--- src/rtl/miriscv_decode_stage.sv ---
// Registered instruction-decode stage: decodes RV32I (optionally RV32M) words and
// buffers the decoded fields in a small circular queue between fetch and execute.
module miriscv_decode_stage #(
    parameter  int DEPTH        = 2,
    parameter  bit EN_MUL       = 1'b0,
    parameter  int ILL_CNT_W    = 16,
    localparam int ALU_OP_WIDTH = 5
) (
    input  logic                    clk_i,
    input  logic                    rst_i,
    input  logic                    fetch_valid_i,
    output logic                    fetch_ready_o,
    input  logic [31:0]             fetch_instr_i,
    input  logic [31:0]             fetch_pc_i,
    input  logic                    flush_i,
    output logic                    dec_valid_o,
    input  logic                    dec_ready_i,
    output logic [31:0]             dec_instr_o,
    output logic [31:0]             dec_pc_o,
    output logic [1:0]              a_sel_o,
    output logic [2:0]              b_sel_o,
    output logic [ALU_OP_WIDTH-1:0] alu_op_o,
    output logic                    mul_o,
    output logic [2:0]              mul_funct_o,
    output logic                    mem_req_o,
    output logic                    mem_we_o,
    output logic [2:0]              mem_size_o,
    output logic                    gpr_we_o,
    output logic                    wb_src_o,
    output logic                    illegal_o,
    output logic                    branch_o,
    output logic                    jal_o,
    output logic                    jalr_o,
    output logic [ILL_CNT_W-1:0]    illegal_cnt_o
);

    localparam int PTR_W = $clog2(DEPTH);
    localparam int CNT_W = PTR_W + 1;

    localparam logic [1:0] TYPE_A_RD1  = 2'd0;
    localparam logic [1:0] TYPE_A_PC   = 2'd1;
    localparam logic [1:0] TYPE_A_ZERO = 2'd2;

    localparam logic [2:0] TYPE_B_RD2   = 3'd0;
    localparam logic [2:0] TYPE_B_IMM_I = 3'd1;
    localparam logic [2:0] TYPE_B_IMM_U = 3'd2;
    localparam logic [2:0] TYPE_B_IMM_S = 3'd3;
    localparam logic [2:0] TYPE_B_INCR  = 3'd4;

    localparam logic [ALU_OP_WIDTH-1:0] ALU_ADD  = 5'b00000;
    localparam logic [ALU_OP_WIDTH-1:0] ALU_SUB  = 5'b01000;
    localparam logic [ALU_OP_WIDTH-1:0] ALU_XOR  = 5'b00100;
    localparam logic [ALU_OP_WIDTH-1:0] ALU_OR   = 5'b00110;
    localparam logic [ALU_OP_WIDTH-1:0] ALU_AND  = 5'b00111;
    localparam logic [ALU_OP_WIDTH-1:0] ALU_SRA  = 5'b01101;
    localparam logic [ALU_OP_WIDTH-1:0] ALU_SRL  = 5'b00101;
    localparam logic [ALU_OP_WIDTH-1:0] ALU_SLL  = 5'b00001;
    localparam logic [ALU_OP_WIDTH-1:0] ALU_LTS  = 5'b11100;
    localparam logic [ALU_OP_WIDTH-1:0] ALU_LTU  = 5'b11110;
    localparam logic [ALU_OP_WIDTH-1:0] ALU_GES  = 5'b11101;
    localparam logic [ALU_OP_WIDTH-1:0] ALU_GEU  = 5'b11111;
    localparam logic [ALU_OP_WIDTH-1:0] ALU_EQ   = 5'b11000;
    localparam logic [ALU_OP_WIDTH-1:0] ALU_NE   = 5'b11001;
    localparam logic [ALU_OP_WIDTH-1:0] ALU_SLTS = 5'b00010;
    localparam logic [ALU_OP_WIDTH-1:0] ALU_SLTU = 5'b00011;

    localparam logic [4:0] OPCODE_LOAD          = 5'b00000;
    localparam logic [4:0] OPCODE_MISC_MEM      = 5'b00011;
    localparam logic [4:0] OPCODE_OPERATION_IMM = 5'b00100;
    localparam logic [4:0] OPCODE_AUIPC         = 5'b00101;
    localparam logic [4:0] OPCODE_STORE         = 5'b01000;
    localparam logic [4:0] OPCODE_OPERATION_REG = 5'b01100;
    localparam logic [4:0] OPCODE_LUI           = 5'b01101;
    localparam logic [4:0] OPCODE_BRANCH        = 5'b11000;
    localparam logic [4:0] OPCODE_JALR          = 5'b11001;
    localparam logic [4:0] OPCODE_JAL           = 5'b11011;
    localparam logic [4:0] OPCODE_SYSTEM        = 5'b11100;

    localparam logic [2:0] DATA_SIZE_WORD        = 3'd2;
    localparam logic       WRITEBACK_FROM_RESULT = 1'b0;
    localparam logic       WRITEBACK_FROM_DATA   = 1'b1;

    typedef struct packed {
        logic [31:0]             instr;
        logic [31:0]             pc;
        logic [1:0]              aSel;
        logic [2:0]              bSel;
        logic [ALU_OP_WIDTH-1:0] aluOp;
        logic                    mul;
        logic [2:0]              mulFunct;
        logic                    memReq;
        logic                    memWe;
        logic [2:0]              memSize;
        logic                    gprWe;
        logic                    wbSrc;
        logic                    illegal;
        logic                    branch;
        logic                    jal;
        logic                    jalr;
    } entryT;

    entryT               dec;
    entryT               legalDefault;
    entryT               head;
    entryT               mem [DEPTH];
    logic [PTR_W-1:0]    rdPtr;
    logic [PTR_W-1:0]    wrPtr;
    logic [CNT_W-1:0]    count;
    logic [ILL_CNT_W-1:0] illCnt;
    logic                ill;
    logic                full;
    logic                showHead;
    logic                push;
    logic                pop;

    logic [4:0] opcode;
    logic [2:0] func3;
    logic [6:0] func7;

    assign opcode = fetch_instr_i[6:2];
    assign func3  = fetch_instr_i[14:12];
    assign func7  = fetch_instr_i[31:25];

    always_comb begin
        legalDefault         = '0;
        legalDefault.instr   = fetch_instr_i;
        legalDefault.pc      = fetch_pc_i;
        legalDefault.aSel    = TYPE_A_RD1;
        legalDefault.bSel    = TYPE_B_RD2;
        legalDefault.aluOp   = ALU_ADD;
        legalDefault.memSize = DATA_SIZE_WORD;
        legalDefault.wbSrc   = WRITEBACK_FROM_RESULT;
    end

    // Decode fields per opcode; anything flagged illegal collapses back to the safe defaults.
    always_comb begin
        dec = legalDefault;
        ill = 1'b0;
        if (fetch_instr_i[1:0] != 2'b11) begin
            ill = 1'b1;
        end else begin
            case (opcode)
                OPCODE_LOAD: begin
                    dec.bSel    = TYPE_B_IMM_I;
                    dec.memReq  = 1'b1;
                    dec.memSize = func3;
                    dec.gprWe   = 1'b1;
                    dec.wbSrc   = WRITEBACK_FROM_DATA;
                    ill = (func3 == 3'b011) || (func3[2:1] == 2'b11);
                end
                OPCODE_STORE: begin
                    dec.bSel    = TYPE_B_IMM_S;
                    dec.memReq  = 1'b1;
                    dec.memWe   = 1'b1;
                    dec.memSize = func3;
                    ill = (func3 >= 3'd3);
                end
                OPCODE_OPERATION_IMM: begin
                    dec.bSel  = TYPE_B_IMM_I;
                    dec.gprWe = 1'b1;
                    case (func3)
                        3'b000: dec.aluOp = ALU_ADD;
                        3'b010: dec.aluOp = ALU_SLTS;
                        3'b011: dec.aluOp = ALU_SLTU;
                        3'b100: dec.aluOp = ALU_XOR;
                        3'b110: dec.aluOp = ALU_OR;
                        3'b111: dec.aluOp = ALU_AND;
                        3'b001: begin
                            dec.aluOp = ALU_SLL;
                            ill = (func7 != 7'h00);
                        end
                        default: begin
                            if (func7 == 7'h00)      dec.aluOp = ALU_SRL;
                            else if (func7 == 7'h20) dec.aluOp = ALU_SRA;
                            else                     ill = 1'b1;
                        end
                    endcase
                end
                OPCODE_OPERATION_REG: begin
                    dec.gprWe = 1'b1;
                    if (EN_MUL && func7 == 7'h01) begin
                        dec.mul      = 1'b1;
                        dec.mulFunct = func3;
                    end else begin
                        case ({func7, func3})
                            {7'h00, 3'b000}: dec.aluOp = ALU_ADD;
                            {7'h20, 3'b000}: dec.aluOp = ALU_SUB;
                            {7'h00, 3'b001}: dec.aluOp = ALU_SLL;
                            {7'h00, 3'b010}: dec.aluOp = ALU_SLTS;
                            {7'h00, 3'b011}: dec.aluOp = ALU_SLTU;
                            {7'h00, 3'b100}: dec.aluOp = ALU_XOR;
                            {7'h00, 3'b101}: dec.aluOp = ALU_SRL;
                            {7'h20, 3'b101}: dec.aluOp = ALU_SRA;
                            {7'h00, 3'b110}: dec.aluOp = ALU_OR;
                            {7'h00, 3'b111}: dec.aluOp = ALU_AND;
                            default:         ill = 1'b1;
                        endcase
                    end
                end
                OPCODE_BRANCH: begin
                    dec.branch = 1'b1;
                    case (func3)
                        3'b000:  dec.aluOp = ALU_EQ;
                        3'b001:  dec.aluOp = ALU_NE;
                        3'b100:  dec.aluOp = ALU_LTS;
                        3'b101:  dec.aluOp = ALU_GES;
                        3'b110:  dec.aluOp = ALU_LTU;
                        3'b111:  dec.aluOp = ALU_GEU;
                        default: ill = 1'b1;
                    endcase
                end
                OPCODE_JAL: begin
                    dec.aSel  = TYPE_A_PC;
                    dec.bSel  = TYPE_B_INCR;
                    dec.gprWe = 1'b1;
                    dec.jal   = 1'b1;
                end
                OPCODE_JALR: begin
                    dec.aSel  = TYPE_A_PC;
                    dec.bSel  = TYPE_B_INCR;
                    dec.gprWe = 1'b1;
                    dec.jalr  = 1'b1;
                    ill = (func3 != 3'b000);
                end
                OPCODE_LUI: begin
                    dec.aSel  = TYPE_A_ZERO;
                    dec.bSel  = TYPE_B_IMM_U;
                    dec.gprWe = 1'b1;
                end
                OPCODE_AUIPC: begin
                    dec.aSel  = TYPE_A_PC;
                    dec.bSel  = TYPE_B_IMM_U;
                    dec.gprWe = 1'b1;
                end
                OPCODE_MISC_MEM, OPCODE_SYSTEM: ;
                default: ill = 1'b1;
            endcase
        end
        if (ill) begin
            dec         = legalDefault;
            dec.illegal = 1'b1;
        end
    end

    assign full          = (count == CNT_W'(DEPTH));
    assign fetch_ready_o = !full && !rst_i;
    assign showHead      = (count != '0) && !rst_i;
    assign push          = fetch_valid_i && fetch_ready_o && !flush_i;
    assign pop           = dec_valid_o && dec_ready_i && !flush_i;

    // Queue storage needs no reset: the head is masked to zero whenever the queue is empty.
    always_ff @(posedge clk_i) begin
        if (push) mem[wrPtr] <= dec;
    end

    always_ff @(posedge clk_i) begin
        if (rst_i || flush_i) begin
            rdPtr <= '0;
            wrPtr <= '0;
            count <= '0;
        end else begin
            if (push) wrPtr <= wrPtr + PTR_W'(1);
            if (pop)  rdPtr <= rdPtr + PTR_W'(1);
            if (push && !pop)      count <= count + CNT_W'(1);
            else if (pop && !push) count <= count - CNT_W'(1);
        end
    end

    always_ff @(posedge clk_i) begin
        if (rst_i) begin
            illCnt <= '0;
        end else if (push && dec.illegal && illCnt != '1) begin
            illCnt <= illCnt + ILL_CNT_W'(1);
        end
    end

    assign head          = showHead ? mem[rdPtr] : '0;
    assign dec_valid_o   = showHead;
    assign dec_instr_o   = head.instr;
    assign dec_pc_o      = head.pc;
    assign a_sel_o       = head.aSel;
    assign b_sel_o       = head.bSel;
    assign alu_op_o      = head.aluOp;
    assign mul_o         = head.mul;
    assign mul_funct_o   = head.mulFunct;
    assign mem_req_o     = head.memReq;
    assign mem_we_o      = head.memWe;
    assign mem_size_o    = head.memSize;
    assign gpr_we_o      = head.gprWe;
    assign wb_src_o      = head.wbSrc;
    assign illegal_o     = head.illegal;
    assign branch_o      = head.branch;
    assign jal_o         = head.jal;
    assign jalr_o        = head.jalr;
    assign illegal_cnt_o = rst_i ? '0 : illCnt;

endmodule

--- config.mk ---
export PLATFORM = asap7
export DESIGN_NAME = miriscv_decode_stage
export DESIGN_NICKNAME = d
export VERILOG_FILES = /design/src/rtl/miriscv_decode_stage.sv
export SDC_FILE = /design/constraint.sdc
export NUM_CORES = 1
export LEC_CHECK = 0
export ABC_AREA = 1
export ABC_CLOCK_PERIOD_IN_PS = 410
export BUFFER_PORTS_ARGS = -buffer_cell BUFx2_ASAP7_75t_R
export CAP_MARGIN = 20
export CORE_MARGIN = 1
export CORE_UTILIZATION = 58
export CORNER = TC
export CTS_BUF_LIST = BUFx8_ASAP7_75t_R BUFx16f_ASAP7_75t_R
export DETAILED_ROUTE_END_ITERATION = 10
export PLACE_DENSITY = 0.79
export SETUP_SLACK_MARGIN = 50.0
export SLEW_MARGIN = 20
export SYNTH_ARGS = -nofsm -noshare
export SYNTH_HDL_FRONTEND = slang
export SYNTH_SLANG_ARGS = --single-unit
--- constraint.sdc ---
# times in ps, capacitances in fF
create_clock -name clk_i -period 410 [get_ports clk_i]
set_input_delay 82 -clock clk_i [delete_from_list [all_inputs] [get_ports clk_i]]
set_output_delay 82 -clock clk_i [all_outputs]
set_load 3 [all_outputs]
==> run_summary.xml, run 1 <==
<?xml version="1.0" encoding="UTF-8"?>
<metrics>
  <group name="die">
    <metric name="rows" unit="">59</metric>
    <metric name="design.die.area" unit="µm²">326</metric>
    <metric name="starting_density" unit="">0.586</metric>
    <metric name="coreArea" unit="µm²">255</metric>
    <metric name="die_h" unit="µm">18.1</metric>
    <metric name="die_width" unit="µm">18.1</metric>
    <metric name="ios" unit="">176</metric>
  </group>
  <group name="sta">
    <metric name="max-slew-margin-rel" unit="">0.404</metric>
    <metric name="actual_slew_at_the_worst_max_slew_pin" unit="ps">191</metric>
    <metric name="hold_slack" unit="ps">25.6</metric>
    <metric name="clock-skew-final" unit="ps">6.77</metric>
    <metric name="fmax" unit="MHz">2660</metric>
    <metric name="timing_max_transition_violations_final" unit="">0</metric>
    <metric name="period_share" unit="">0.918</metric>
    <metric name="period_minus_slack" unit="ps">376</metric>
    <metric name="timing.final.hold_violations" unit="">0</metric>
    <metric name="fin_ws" unit="ps">33.7</metric>
    <metric name="setup-tns-final" unit="ps">0</metric>
    <metric name="rsz_0062_raised_after_global_routing" unit="">yes</metric>
    <metric name="setup_viol" unit="">0</metric>
  </group>
  <group name="logic_synthesis">
    <metric name="synth-seq-area-share" unit="">0.368</metric>
    <metric name="post_synth_inst_count" unit="">1305</metric>
    <metric name="netlist-cell-type-count" unit="">32</metric>
    <metric name="mappedNetlistArea" unit="µm²">150</metric>
    <metric name="synth.ff_latch_count" unit="">189</metric>
    <metric name="yosys_warnings" unit="">1</metric>
    <metric name="syn_area_per_cell" unit="µm²">0.115</metric>
  </group>
  <group name="setup_path">
    <metric name="worst_ep_required_time" unit="ps">328</metric>
    <metric name="crit_arrival" unit="ps">294</metric>
    <metric name="reg2reg_from" unit="">illCnt[0]$_SDFFE_PP0P_</metric>
    <metric name="timing.critical_path.to_type" unit="">primary output</metric>
    <metric name="cp_max_fo" unit="">8</metric>
    <metric name="timing.setup.critical_path_class" unit="">register to primary output</metric>
    <metric name="setup.worst_path.start_class" unit="">register</metric>
  </group>
  <group name="drt">
    <metric name="viasPerCell" unit="">6.77</metric>
    <metric name="routed_wl_per_cell" unit="µm">1.90</metric>
    <metric name="drcViolationCount" unit="">0</metric>
    <metric name="detail_route.wirelength" unit="µm">3010</metric>
    <metric name="vias" unit="">10700</metric>
    <metric name="drtIter0Drc" unit="">215</metric>
    <metric name="drt-pass1-iter-count" unit="">3</metric>
    <metric name="postRouteAntennaNets" unit="">0</metric>
  </group>
  <group name="cts">
    <metric name="clk_pin_slew_worst_paths" unit="ps">16</metric>
    <metric name="buffers_from_clock_root_to_sink_at_most" unit="">2</metric>
    <metric name="clock_tree.htree_level_count" unit="">4</metric>
    <metric name="clock_latency" unit="ps">79</metric>
    <metric name="cts_sinks" unit="">189</metric>
    <metric name="cts_buffers" unit="">17</metric>
    <metric name="cts_tree" unit="">built</metric>
    <metric name="cts_hold_buf" unit="">0</metric>
    <metric name="cts_root_buffer" unit="">BUFx8</metric>
  </group>
  <group name="run">
    <metric name="max_cap_violations" unit="">0</metric>
  </group>
  <group name="grt">
    <metric name="globalRouteTotalUtil" unit="">0.112</metric>
    <metric name="grt_max_degree" unit="">79</metric>
    <metric name="grt_pass1_vias" unit="">9873</metric>
    <metric name="grt_overflow" unit="">0</metric>
    <metric name="grt_pass1_wl" unit="µm">4750</metric>
  </group>
  <group name="outcome">
    <metric name="run_status" unit="">finished, final reports clean</metric>
  </group>
  <group name="placed_design">
    <metric name="place_worst_setup_slack" unit="ps">21.1</metric>
    <metric name="place.port_buffers" unit="">171</metric>
    <metric name="dpl-instance-area" unit="µm²">161</metric>
    <metric name="gp_routability_congestion" unit="">0.528</metric>
    <metric name="dp_hpwl" unit="µm">1940</metric>
  </group>
  <group name="pwr">
    <metric name="p_leak" unit="nW">168</metric>
    <metric name="report.power.total" unit="W">0.00175</metric>
    <metric name="irDropWorstVdd" unit="mV">4.54</metric>
    <metric name="power.density_cell_area" unit="nW/µm²">9960</metric>
  </group>
  <group name="final_layout">
    <metric name="post_route_cells_drive_above_1_share" unit="">0.231</metric>
    <metric name="antenna_cells_inserted" unit="">0</metric>
    <metric name="finish.net_count" unit="">1522</metric>
    <metric name="area_growth" unit="%">17.2</metric>
    <metric name="layout.cell_area.non_filler" unit="µm²">175</metric>
  </group>
  <group name="worst_hold_path">
    <metric name="min-delay-path-class" unit="">input pin to register</metric>
    <metric name="worst_hold_startpoint" unit="">fetch_pc_i[14]</metric>
  </group>
</metrics>
==> cells by family after synthesis <==
logic type                after synthesis  synth area share
xor gates and xnor gates               13            0.0139
DFF                                   189             0.368
buffers and inverters                 292             0.108
AOI/OAI and AO/OA                     313             0.201
other                                   1          0.000292
and+or+nand+nor                       497             0.309
==> report_power, final <==
part | internal [W] | switching, W | leakage, nW
sequential | 0.000739 | 0.0000736 | 43.3
clock | 0.000355 | 0.000240 | 11.7
combinational | 0.000177 | 0.000162 | 113
total | 0.00127 | 0.000475 | 168
==> final timing paths <==
check / depth (start not counted) / end / slack [ps]
min: 2 / mem[1][39]$_DFFE_PP_ / 26
min reg2reg: 1 / mem[0][60]$_DFFE_PP_ / 56
max: 7 / jal_o / 34
max reg2reg: 11 / illCnt[5]$_SDFFE_PP0P_ / 66
==> area by class of cell <==
type / count / area (µm²)
Tap cell: 118 / 3.44
Tie cell: 4 / 0.175
Clock buffer: 21 / 6.59
Timing Repair Buffer: 215 / 20.3
Fill cell: 1422 / 80.0
Inverter: 203 / 9.13
Sequential cell: 189 / 55.2
Multi-Input combinational cell: 823 / 78.7
Clock inverter: 10 / 2.03
==> repair_timing <==
item	in CTS	in global routing
resized for setup	62	14
setup buffers	10	1
endpoints found under the setup margin	86	100
cloned	10	2
pin swaps	1	0
==> Yosys cell counts (all sizes together) <==
library cell  instances  area share
NOR3                  9       0.011
AO221                 1     0.00097
DFFHQN              189        0.37
AND2                 27       0.018
NAND3                 8      0.0094
TIELO                 1     0.00029
XNOR2                 4      0.0043
AO32                  1     0.00078
AOI21                47       0.037
XOR2                  9      0.0096
OAI21                25       0.019
AOI22                 4      0.0039
NOR2                246        0.15
INV                 203       0.060
OA211                 4      0.0031
OR2                   2      0.0012
OR3                   5      0.0029
AND3                 73       0.043
BUF                  89       0.048
NAND2               127       0.076
OA21                  8      0.0055
AO21                223        0.13
==> placed cells by master (no fill, tap or decap), drive strengths merged, types with 5 or more instances in the layout <==
master	synthesis	layout
AND3	73	73
NAND3	8	8
AO21	223	223
OR3	5	5
AOI21	47	47
INV	203	208
OA21	8	8
XOR2	9	9
OAI21	25	25
NOR3	9	9
CKINVDC	0	5
BUF	89	236
AND2	27	27
DFFHQN	189	189
NAND2	127	127
NOR2	246	246
==> state kept, by name, summed over array words and instances, names as in the netlist, named ones only <==
| signal | flops |
|---|---|
| count | 2 |
| illCnt | 16 |
| mem | 168 |
| rdPtr | 1 |
| wrPtr | 1 |
==> per-stage QoR <==
step / util / cells
4_1_cts: 0.684 / 1580
6_report: 0.687 / 1583
3_5_place_dp: 0.631 / 1529
5_1_grt: 0.687 / 1583
3_3_place_gp: 0.631 / 1529
2_1_floorplan: - / 1308
==> worst max-delay path, stage by stage, from the launching register on <==
cell and delay (ps):
DFFHQNx3 75, BUFx12f 30, BUFx3 25, INVx6 15
NOR2x1 14, OAI21x1 19, INVx1 11, BUFx2 24
==> routing by layer <==
layer | vias up | track usage | part of all wire | wire [µm]
M7 | - | 0 | 0 | 0
M6 | 0 | 0 | 0 | 0
M5 | 0 | 0.0288 | 0.029 | 88
M4 | 121 | 0.0285 | 0.10 | 314
M3 | 640 | 0.221 | 0.48 | 1450
M2 | 5613 | 0.267 | 0.38 | 1150
M1 | 4342 | - | - | -
Power figures use the tool's default switching activity.
==> inputs of run 2 (changes only) <==
--- a/config.mk
+++ b/config.mk
@@ -7,14 +7,14 @@
 export LEC_CHECK = 0
 export ABC_AREA = 1
 export ABC_CLOCK_PERIOD_IN_PS = 410
-export BUFFER_PORTS_ARGS = -buffer_cell BUFx2_ASAP7_75t_R
 export CAP_MARGIN = 20
 export CORE_MARGIN = 1
-export CORE_UTILIZATION = 58
+export CORE_UTILIZATION = 60
 export CORNER = TC
 export CTS_BUF_LIST = BUFx8_ASAP7_75t_R BUFx16f_ASAP7_75t_R
 export DETAILED_ROUTE_END_ITERATION = 10
-export PLACE_DENSITY = 0.79
+export DONT_BUFFER_PORTS = 1
+export PLACE_DENSITY = 0.75
 export SETUP_SLACK_MARGIN = 50.0
 export SLEW_MARGIN = 20
 export SYNTH_ARGS = -nofsm -noshare
==> run_summary.xml, run 2 (synthesized netlist as in run 1, its figures left out) <==
<?xml version="1.0" encoding="UTF-8"?>
<metrics>
  <group name="setup_path">
    <metric name="setup.worst_path.start_class" unit="">register</metric>
    <metric name="r2r_setup_slk" unit="ps">66</metric>
    <metric name="rr_worst_depth" unit="">10</metric>
    <metric name="crit_arrival" unit="ps">288</metric>
    <metric name="timing.critical_path.to_type" unit="">primary output</metric>
    <metric name="reg2reg_from" unit="">illCnt[1]$_SDFFE_PP0P_</metric>
    <metric name="cp_max_fo" unit="">16</metric>
    <metric name="launching_instance_or_port_of_the_critical_path" unit="">count[0]$_SDFFE_PP0P_</metric>
    <metric name="reg2reg_to" unit="">illCnt[5]$_SDFFE_PP0P_</metric>
    <metric name="worst_ep_required_time" unit="ps">328</metric>
    <metric name="timing.setup.critical_path_class" unit="">register to primary output</metric>
  </group>
  <group name="final_layout">
    <metric name="post_route_cells_drive_above_1_share" unit="">0.197</metric>
    <metric name="area_growth" unit="%">9.13</metric>
    <metric name="largestRegisters" unit="">mem x168, illCnt x16, count x2</metric>
    <metric name="final_cell_mix" unit="">NOR2x1, AO21x1, DFFHQNx1, NAND2x1, INVx1</metric>
    <metric name="fillerInstances" unit="">1356</metric>
    <metric name="finish.net_count" unit="">1348</metric>
    <metric name="registers.top_by_ff_count" unit="">mem</metric>
    <metric name="largest_reg_flops" unit="">168</metric>
    <metric name="antenna_cells_inserted" unit="">0</metric>
    <metric name="layout.cells.most_common" unit="">NOR2x1</metric>
  </group>
  <group name="die">
    <metric name="ios" unit="">176</metric>
    <metric name="die_h" unit="µm">17.8</metric>
    <metric name="coreArea" unit="µm²">247</metric>
    <metric name="design.die.area" unit="µm²">317</metric>
    <metric name="rows" unit="">58</metric>
    <metric name="die_width" unit="µm">17.8</metric>
    <metric name="starting_density" unit="">0.606</metric>
  </group>
  <group name="pwr">
    <metric name="seqPwrFrac" unit="">0.476</metric>
    <metric name="irDropWorstVdd" unit="mV">4.54</metric>
    <metric name="clock_power_share" unit="">0.341</metric>
    <metric name="p_leak" unit="nW">152</metric>
    <metric name="power_report.internal_total" unit="W">0.00122</metric>
    <metric name="combPwrFrac" unit="">0.183</metric>
    <metric name="power.share.switching" unit="">0.285</metric>
    <metric name="power.density_cell_area" unit="nW/µm²">10400</metric>
    <metric name="net-switching-power" unit="W">0.000486</metric>
    <metric name="report.power.total" unit="W">0.00171</metric>
  </group>
  <group name="cts">
    <metric name="cts_sinks" unit="">189</metric>
    <metric name="cts_root_buffer" unit="">BUFx8</metric>
    <metric name="buffers_from_clock_root_to_sink_at_most" unit="">2</metric>
    <metric name="clock_tree.htree_level_count" unit="">4</metric>
    <metric name="clk_pin_slew_worst_paths" unit="ps">17</metric>
    <metric name="cts_buffers" unit="">17</metric>
    <metric name="clock_latency" unit="ps">80</metric>
    <metric name="cts_tree" unit="">built</metric>
  </group>
  <group name="sta">
    <metric name="max-slew-margin-rel" unit="">0.521</metric>
    <metric name="actual_slew_at_the_worst_max_slew_pin" unit="ps">153</metric>
    <metric name="timing_max_transition_violations_final" unit="">0</metric>
    <metric name="rsz_0062_raised_after_global_routing" unit="">yes</metric>
    <metric name="timing.final.hold_violations" unit="">0</metric>
    <metric name="setup_viol" unit="">0</metric>
    <metric name="setup-tns-final" unit="ps">0</metric>
    <metric name="fmax" unit="MHz">2700</metric>
    <metric name="clock-skew-final" unit="ps">7.41</metric>
    <metric name="period_minus_slack" unit="ps">370</metric>
    <metric name="period_share" unit="">0.902</metric>
  </group>
  <group name="drt">
    <metric name="routed_wl_per_cell" unit="µm">2.03</metric>
    <metric name="postRouteAntennaNets" unit="">0</metric>
    <metric name="drtIter0Drc" unit="">232</metric>
    <metric name="drt-pass1-iter-count" unit="">4</metric>
    <metric name="drcViolationCount" unit="">0</metric>
    <metric name="detail_route.wirelength" unit="µm">2870</metric>
    <metric name="viasPerCell" unit="">7.01</metric>
    <metric name="vias" unit="">9877</metric>
  </group>
  <group name="placed_design">
    <metric name="dp_hpwl" unit="µm">1860</metric>
    <metric name="gp_routability_congestion" unit="">0.521</metric>
    <metric name="place.port_buffers" unit="">0</metric>
  </group>
  <group name="grt">
    <metric name="grt_max_degree" unit="">81</metric>
    <metric name="grt_overflow" unit="">0</metric>
    <metric name="globalRouteTotalUtil" unit="">0.103</metric>
    <metric name="grt_pass1_wl" unit="µm">4310</metric>
    <metric name="grt_pass1_vias" unit="">8932</metric>
  </group>
  <group name="outcome">
    <metric name="run_status" unit="">finished, final reports clean</metric>
  </group>
  <group name="worst_hold_path">
    <metric name="min-delay-path-class" unit="">input pin to register</metric>
    <metric name="min_delay_worst_endpoint" unit="">mem[1][77]$_DFFE_PP_</metric>
    <metric name="timing.hold.worst_path_depth" unit="">1</metric>
    <metric name="worst_hold_startpoint" unit="">fetch_instr_i[20]</metric>
  </group>
  <group name="run">
    <metric name="max_cap_violations" unit="">0</metric>
  </group>
</metrics>
-- run 2: cell type report --
class	instances	area, µm²	share of cell area
clock inverters	14	2.46	0.0151
clock buffers	18	5.63	0.0345
well taps	116	3.38	0.0207
inverters	203	10.4	0.0635
repair buffers	40	6.91	0.0423
multi-input cells	824	79.2	0.485
tie cells	4	0.175	0.00107
flip-flops and latches	189	55.2	0.338
-- run 2: repair_timing --
action                                  in CTS  in global routing
endpoints found under the setup margin      91                 91
hold endpoints to repair                    11                  0
cloned                                       1                  8
pin swaps                                    2                  5
gates resized for setup                     17                136
hold buffers                                 1                  0
setup buffers                                3                 10
-- run 2: power groups by stage --
stage	combinational, W	clock [W]	sequential, W
2_1_floorplan	0.000294	0	0.000821
3_3_place_gp	0.000299	0	0.000828
3_5_place_dp	0.000301	0	0.000829
4_1_cts	0.000305	0.000584	0.000813
5_1_grt	0.000328	0.000601	0.000819
6_report	0.000312	0.000581	0.000813
-- run 2: how the worst max path moves through the flow --
stage,to,slack (ps),cells past startpoint
after floorplan,dec_instr_o[0],46,8
after global placement,illCnt[4]$_SDFFE_PP0P_,29,11
after detailed placement,illCnt[5]$_SDFFE_PP0P_,24,11
after CTS,dec_instr_o[28],43,5
after global routing,dec_pc_o[1],34,6
final,dec_pc_o[1],40,6
-- run 2: layer usage --
layer  vias up  wire [µm]  part of all wire  track usage
M1        3996          -                 -            -
M6           0          0                 0            0
M7           -          0                 0            0
M3         509       1320              0.46        0.195
M4         126        271             0.095       0.0336
M2        5242       1130              0.40        0.241
M5           4        137             0.048       0.0360
-- run 2: critical path: stages, from the launching register on --
cell,delay [ps]
DFFHQNx1,59
INVx2,15
OA21x2,37
BUFx4f,28
BUFx12f,22
NAND2x1,24
INVx2,15
-- run 2: through the flow --
stage	setup slack [ps]	cell area, µm²	utilization	instances	hold slack, ps
after CTS	43.4	157	0.638	1390	4.83
final	40.0	163	0.661	1408	2.93
after detailed placement	23.9	148	0.601	1353	54.1
after global routing	33.6	163	0.661	1408	0.581
after floorplan	45.8	150	-	1308	51.9
after global placement	29.5	148	0.601	1353	53.3
==> inputs of run 3 (changes only) <==
--- a/config.mk
+++ b/config.mk
@@ -7,14 +7,14 @@
 export LEC_CHECK = 0
 export ABC_AREA = 1
 export ABC_CLOCK_PERIOD_IN_PS = 410
+export BUFFER_PORTS_ARGS = -buffer_cell BUFx2_ASAP7_75t_R
 export CAP_MARGIN = 20
-export CORE_MARGIN = 1
-export CORE_UTILIZATION = 60
+export CORE_MARGIN = 1.2
+export CORE_UTILIZATION = 58
 export CORNER = TC
 export CTS_BUF_LIST = BUFx8_ASAP7_75t_R BUFx16f_ASAP7_75t_R
 export DETAILED_ROUTE_END_ITERATION = 10
-export DONT_BUFFER_PORTS = 1
-export PLACE_DENSITY = 0.75
+export PLACE_DENSITY = 0.79
 export SETUP_SLACK_MARGIN = 50.0
 export SLEW_MARGIN = 20
 export SYNTH_ARGS = -nofsm -noshare
==> run_summary.xml, run 3 (synthesized netlist as in run 1, its figures left out) <==
<?xml version="1.0" encoding="UTF-8"?>
<metrics>
  <group name="setup_path">
    <metric name="crit_arrival" unit="ps">510</metric>
    <metric name="timing.setup.critical_path_class" unit="">register to register</metric>
    <metric name="r2r_setup_slk" unit="ps">-33</metric>
    <metric name="reg2reg_to" unit="">mem[1][61]$_DFFE_PP_</metric>
    <metric name="timing.critical_path.to_type" unit="">register</metric>
    <metric name="worst_ep_required_time" unit="ps">477</metric>
    <metric name="reg2reg_from" unit="">count[0]$_SDFFE_PP0P_</metric>
    <metric name="setup.worst_path.start_class" unit="">register</metric>
    <metric name="rr_worst_depth" unit="">8</metric>
    <metric name="cp_max_fo" unit="">147</metric>
  </group>
  <group name="outcome">
    <metric name="failed_checks" unit="">slew limit, setup timing</metric>
    <metric name="run_status" unit="">finished with violations</metric>
  </group>
  <group name="sta">
    <metric name="timing_max_transition_violations_final" unit="">99</metric>
    <metric name="period_minus_slack" unit="ps">443</metric>
    <metric name="rsz_0062_raised_after_global_routing" unit="">yes</metric>
    <metric name="setup_viol" unit="">40</metric>
    <metric name="actual_slew_at_the_worst_max_slew_pin" unit="ps">459</metric>
    <metric name="fin_ws" unit="ps">-33.1</metric>
    <metric name="clock-skew-final" unit="ps">6.32</metric>
    <metric name="timing.final.hold_violations" unit="">0</metric>
    <metric name="fmax" unit="MHz">2260</metric>
    <metric name="max-slew-margin-rel" unit="">-0.433</metric>
    <metric name="period_share" unit="">1.08</metric>
  </group>
  <group name="pwr">
    <metric name="combPwrFrac" unit="">0.199</metric>
    <metric name="seqPwrFrac" unit="">0.464</metric>
    <metric name="net-switching-power" unit="W">0.000494</metric>
    <metric name="clock_power_share" unit="">0.337</metric>
    <metric name="power.density_cell_area" unit="nW/µm²">9880</metric>
    <metric name="power_report.internal_total" unit="W">0.00125</metric>
    <metric name="p_leak" unit="nW">170</metric>
    <metric name="report.power.total" unit="W">0.00175</metric>
    <metric name="power.share.switching" unit="">0.283</metric>
    <metric name="irDropWorstVdd" unit="mV">4.79</metric>
  </group>
  <group name="cts">
    <metric name="cts_sinks" unit="">189</metric>
    <metric name="clock_tree.htree_level_count" unit="">4</metric>
    <metric name="buffers_from_clock_root_to_sink_at_most" unit="">2</metric>
    <metric name="cts_hold_buf" unit="">0</metric>
    <metric name="clock_latency" unit="ps">79</metric>
    <metric name="clk_pin_slew_worst_paths" unit="ps">18</metric>
    <metric name="cts_tree" unit="">built</metric>
    <metric name="cts_root_buffer" unit="">BUFx8</metric>
    <metric name="cts_buffers" unit="">17</metric>
  </group>
  <group name="final_layout">
    <metric name="final_cell_mix" unit="">NOR2x1, AO21x1, INVx1, DFFHQNx1, BUFx2</metric>
    <metric name="fillerInstances" unit="">1339</metric>
    <metric name="area_growth" unit="%">18.2</metric>
    <metric name="registers.top_by_ff_count" unit="">mem</metric>
    <metric name="post_route_cells_drive_above_1_share" unit="">0.246</metric>
    <metric name="layout.cells.most_common" unit="">NOR2x1</metric>
    <metric name="antenna_cells_inserted" unit="">0</metric>
    <metric name="post-route-util" unit="">0.707</metric>
    <metric name="largest_reg_flops" unit="">168</metric>
    <metric name="largestRegisters" unit="">mem x168, illCnt x16, count x2</metric>
    <metric name="finish.net_count" unit="">1527</metric>
  </group>
  <group name="drt">
    <metric name="vias" unit="">10800</metric>
    <metric name="postRouteAntennaNets" unit="">0</metric>
    <metric name="detail_route.wirelength" unit="µm">3130</metric>
    <metric name="routed_wl_per_cell" unit="µm">1.97</metric>
    <metric name="drcViolationCount" unit="">0</metric>
    <metric name="drt-pass1-iter-count" unit="">4</metric>
    <metric name="drtIter0Drc" unit="">220</metric>
    <metric name="viasPerCell" unit="">6.82</metric>
  </group>
  <group name="worst_hold_path">
    <metric name="min_delay_worst_endpoint" unit="">mem[1][67]$_DFFE_PP_</metric>
    <metric name="min-delay-path-class" unit="">input pin to register</metric>
    <metric name="timing.hold.worst_path_depth" unit="">2</metric>
    <metric name="worst_hold_startpoint" unit="">fetch_instr_i[10]</metric>
  </group>
  <group name="grt">
    <metric name="grt_pass1_wl" unit="µm">4970</metric>
    <metric name="grt_pass1_vias" unit="">10100</metric>
    <metric name="globalRouteTotalUtil" unit="">0.110</metric>
    <metric name="grt_overflow" unit="">0</metric>
    <metric name="grt_max_degree" unit="">148</metric>
  </group>
  <group name="die">
    <metric name="design.die.area" unit="µm²">341</metric>
    <metric name="rows" unit="">58</metric>
    <metric name="starting_density" unit="">0.598</metric>
    <metric name="coreArea" unit="µm²">250</metric>
    <metric name="ios" unit="">176</metric>
    <metric name="die_h" unit="µm">18.5</metric>
    <metric name="die_width" unit="µm">18.5</metric>
  </group>
  <group name="placed_design">
    <metric name="dp_hpwl" unit="µm">1970</metric>
    <metric name="place.port_buffers" unit="">171</metric>
    <metric name="gp_routability_congestion" unit="">0.539</metric>
  </group>
  <group name="run">
    <metric name="max_cap_violations" unit="">0</metric>
  </group>
</metrics>
## run 3: cell count changes in the layout (fill, tap and decap cells not counted), sizes merged
cell / previous run / this run
NOR2: 247 / 246
BUF: 58 / 240
INV: 213 / 210
CKINVDC: 4 / 5
## run 3: how the worst max path moves through the flow
| stage | endpoint | start | cells after the start |
|---|---|---|---|
| global route | dec_pc_o[23] | register | 7 |
| floorplan | dec_instr_o[0] | rst_i | 8 |
| CTS | dec_instr_o[26] | register | 7 |
| finish | mem[1][61]$_DFFE_PP_ | count[0]$_SDFFE_PP0P_ | 8 |
| detailed placement | illCnt[3]$_SDFFE_PP0P_ | fetch_instr_i[13] | 14 |
| global placement | illCnt[1]$_SDFFE_PP0P_ | fetch_instr_i[13] | 14 |
## run 3: area by class of cell
type / instances / area, µm² / share of cell area
multi-input cells: 823 / 79.8 / 0.451
well taps: 116 / 3.38 / 0.0191
clock inverters: 12 / 2.33 / 0.0132
clock buffers: 20 / 6.12 / 0.0346
tie cells: 4 / 0.175 / 0.000989
repair buffers: 220 / 20.8 / 0.117
inverters: 203 / 9.13 / 0.0516
flip-flops and latches: 189 / 55.2 / 0.312
## run 3: what timing repair did
item                                    4_1_cts  5_1_grt
setup buffers                                10        3
hold endpoints to repair                      0        0
pin swaps                                    11        0
endpoints found under the setup margin       86       97
resized for setup                            73       13
cloned                                       11        3
## run 3: worst max-delay path, cell delays in order, from the launching register on
cell,delay (ps)
DFFHQNx1,58
INVx2,13
BUFx3,21
OAI21x1,17
NOR2x1,35
AND2x2,37
BUFx24,30
NOR2x1,49
AO21x1,33
## run 3: power groups by stage
stage               combinational, W  sequential (W)  clock (W)
floorplan                   0.000294        0.000821          0
global placement            0.000327        0.000826          0
detailed placement          0.000330        0.000828          0
CTS                         0.000345        0.000812   0.000592
global route                0.000365        0.000817   0.000608
finish                      0.000348        0.000811   0.000588
## run 3: stage by stage
| stage | worst slack (ps) | hold WS [ps] | cell area [µm²] | setup TNS, ps | std cells |
|---|---|---|---|---|---|
| finish | -33.1 | 24.0 | 177 | -681 | 1587 |
| global placement | 23.9 | 53.3 | 161 | 0 | 1528 |
| floorplan | 45.8 | 51.9 | 150 | 0 | 1308 |
| detailed placement | 19.1 | 54.5 | 161 | 0 | 1528 |
| CTS | 36.6 | 24.0 | 176 | 0 | 1581 |
| global route | 27.0 | 22.3 | 177 | 0 | 1587 |
## run 3: layer usage
| metal | track usage | wire [µm] | vias to the layer above |
|---|---|---|---|
| M7 | 0 | 0 | - |
| M6 | 0 | 0 | 0 |
| M5 | 0.0310 | 120 | 2 |
| M4 | 0.0287 | 338 | 130 |
| M3 | 0.220 | 1490 | 661 |
| M2 | 0.256 | 1190 | 5682 |
| M1 | - | - | 4353 |
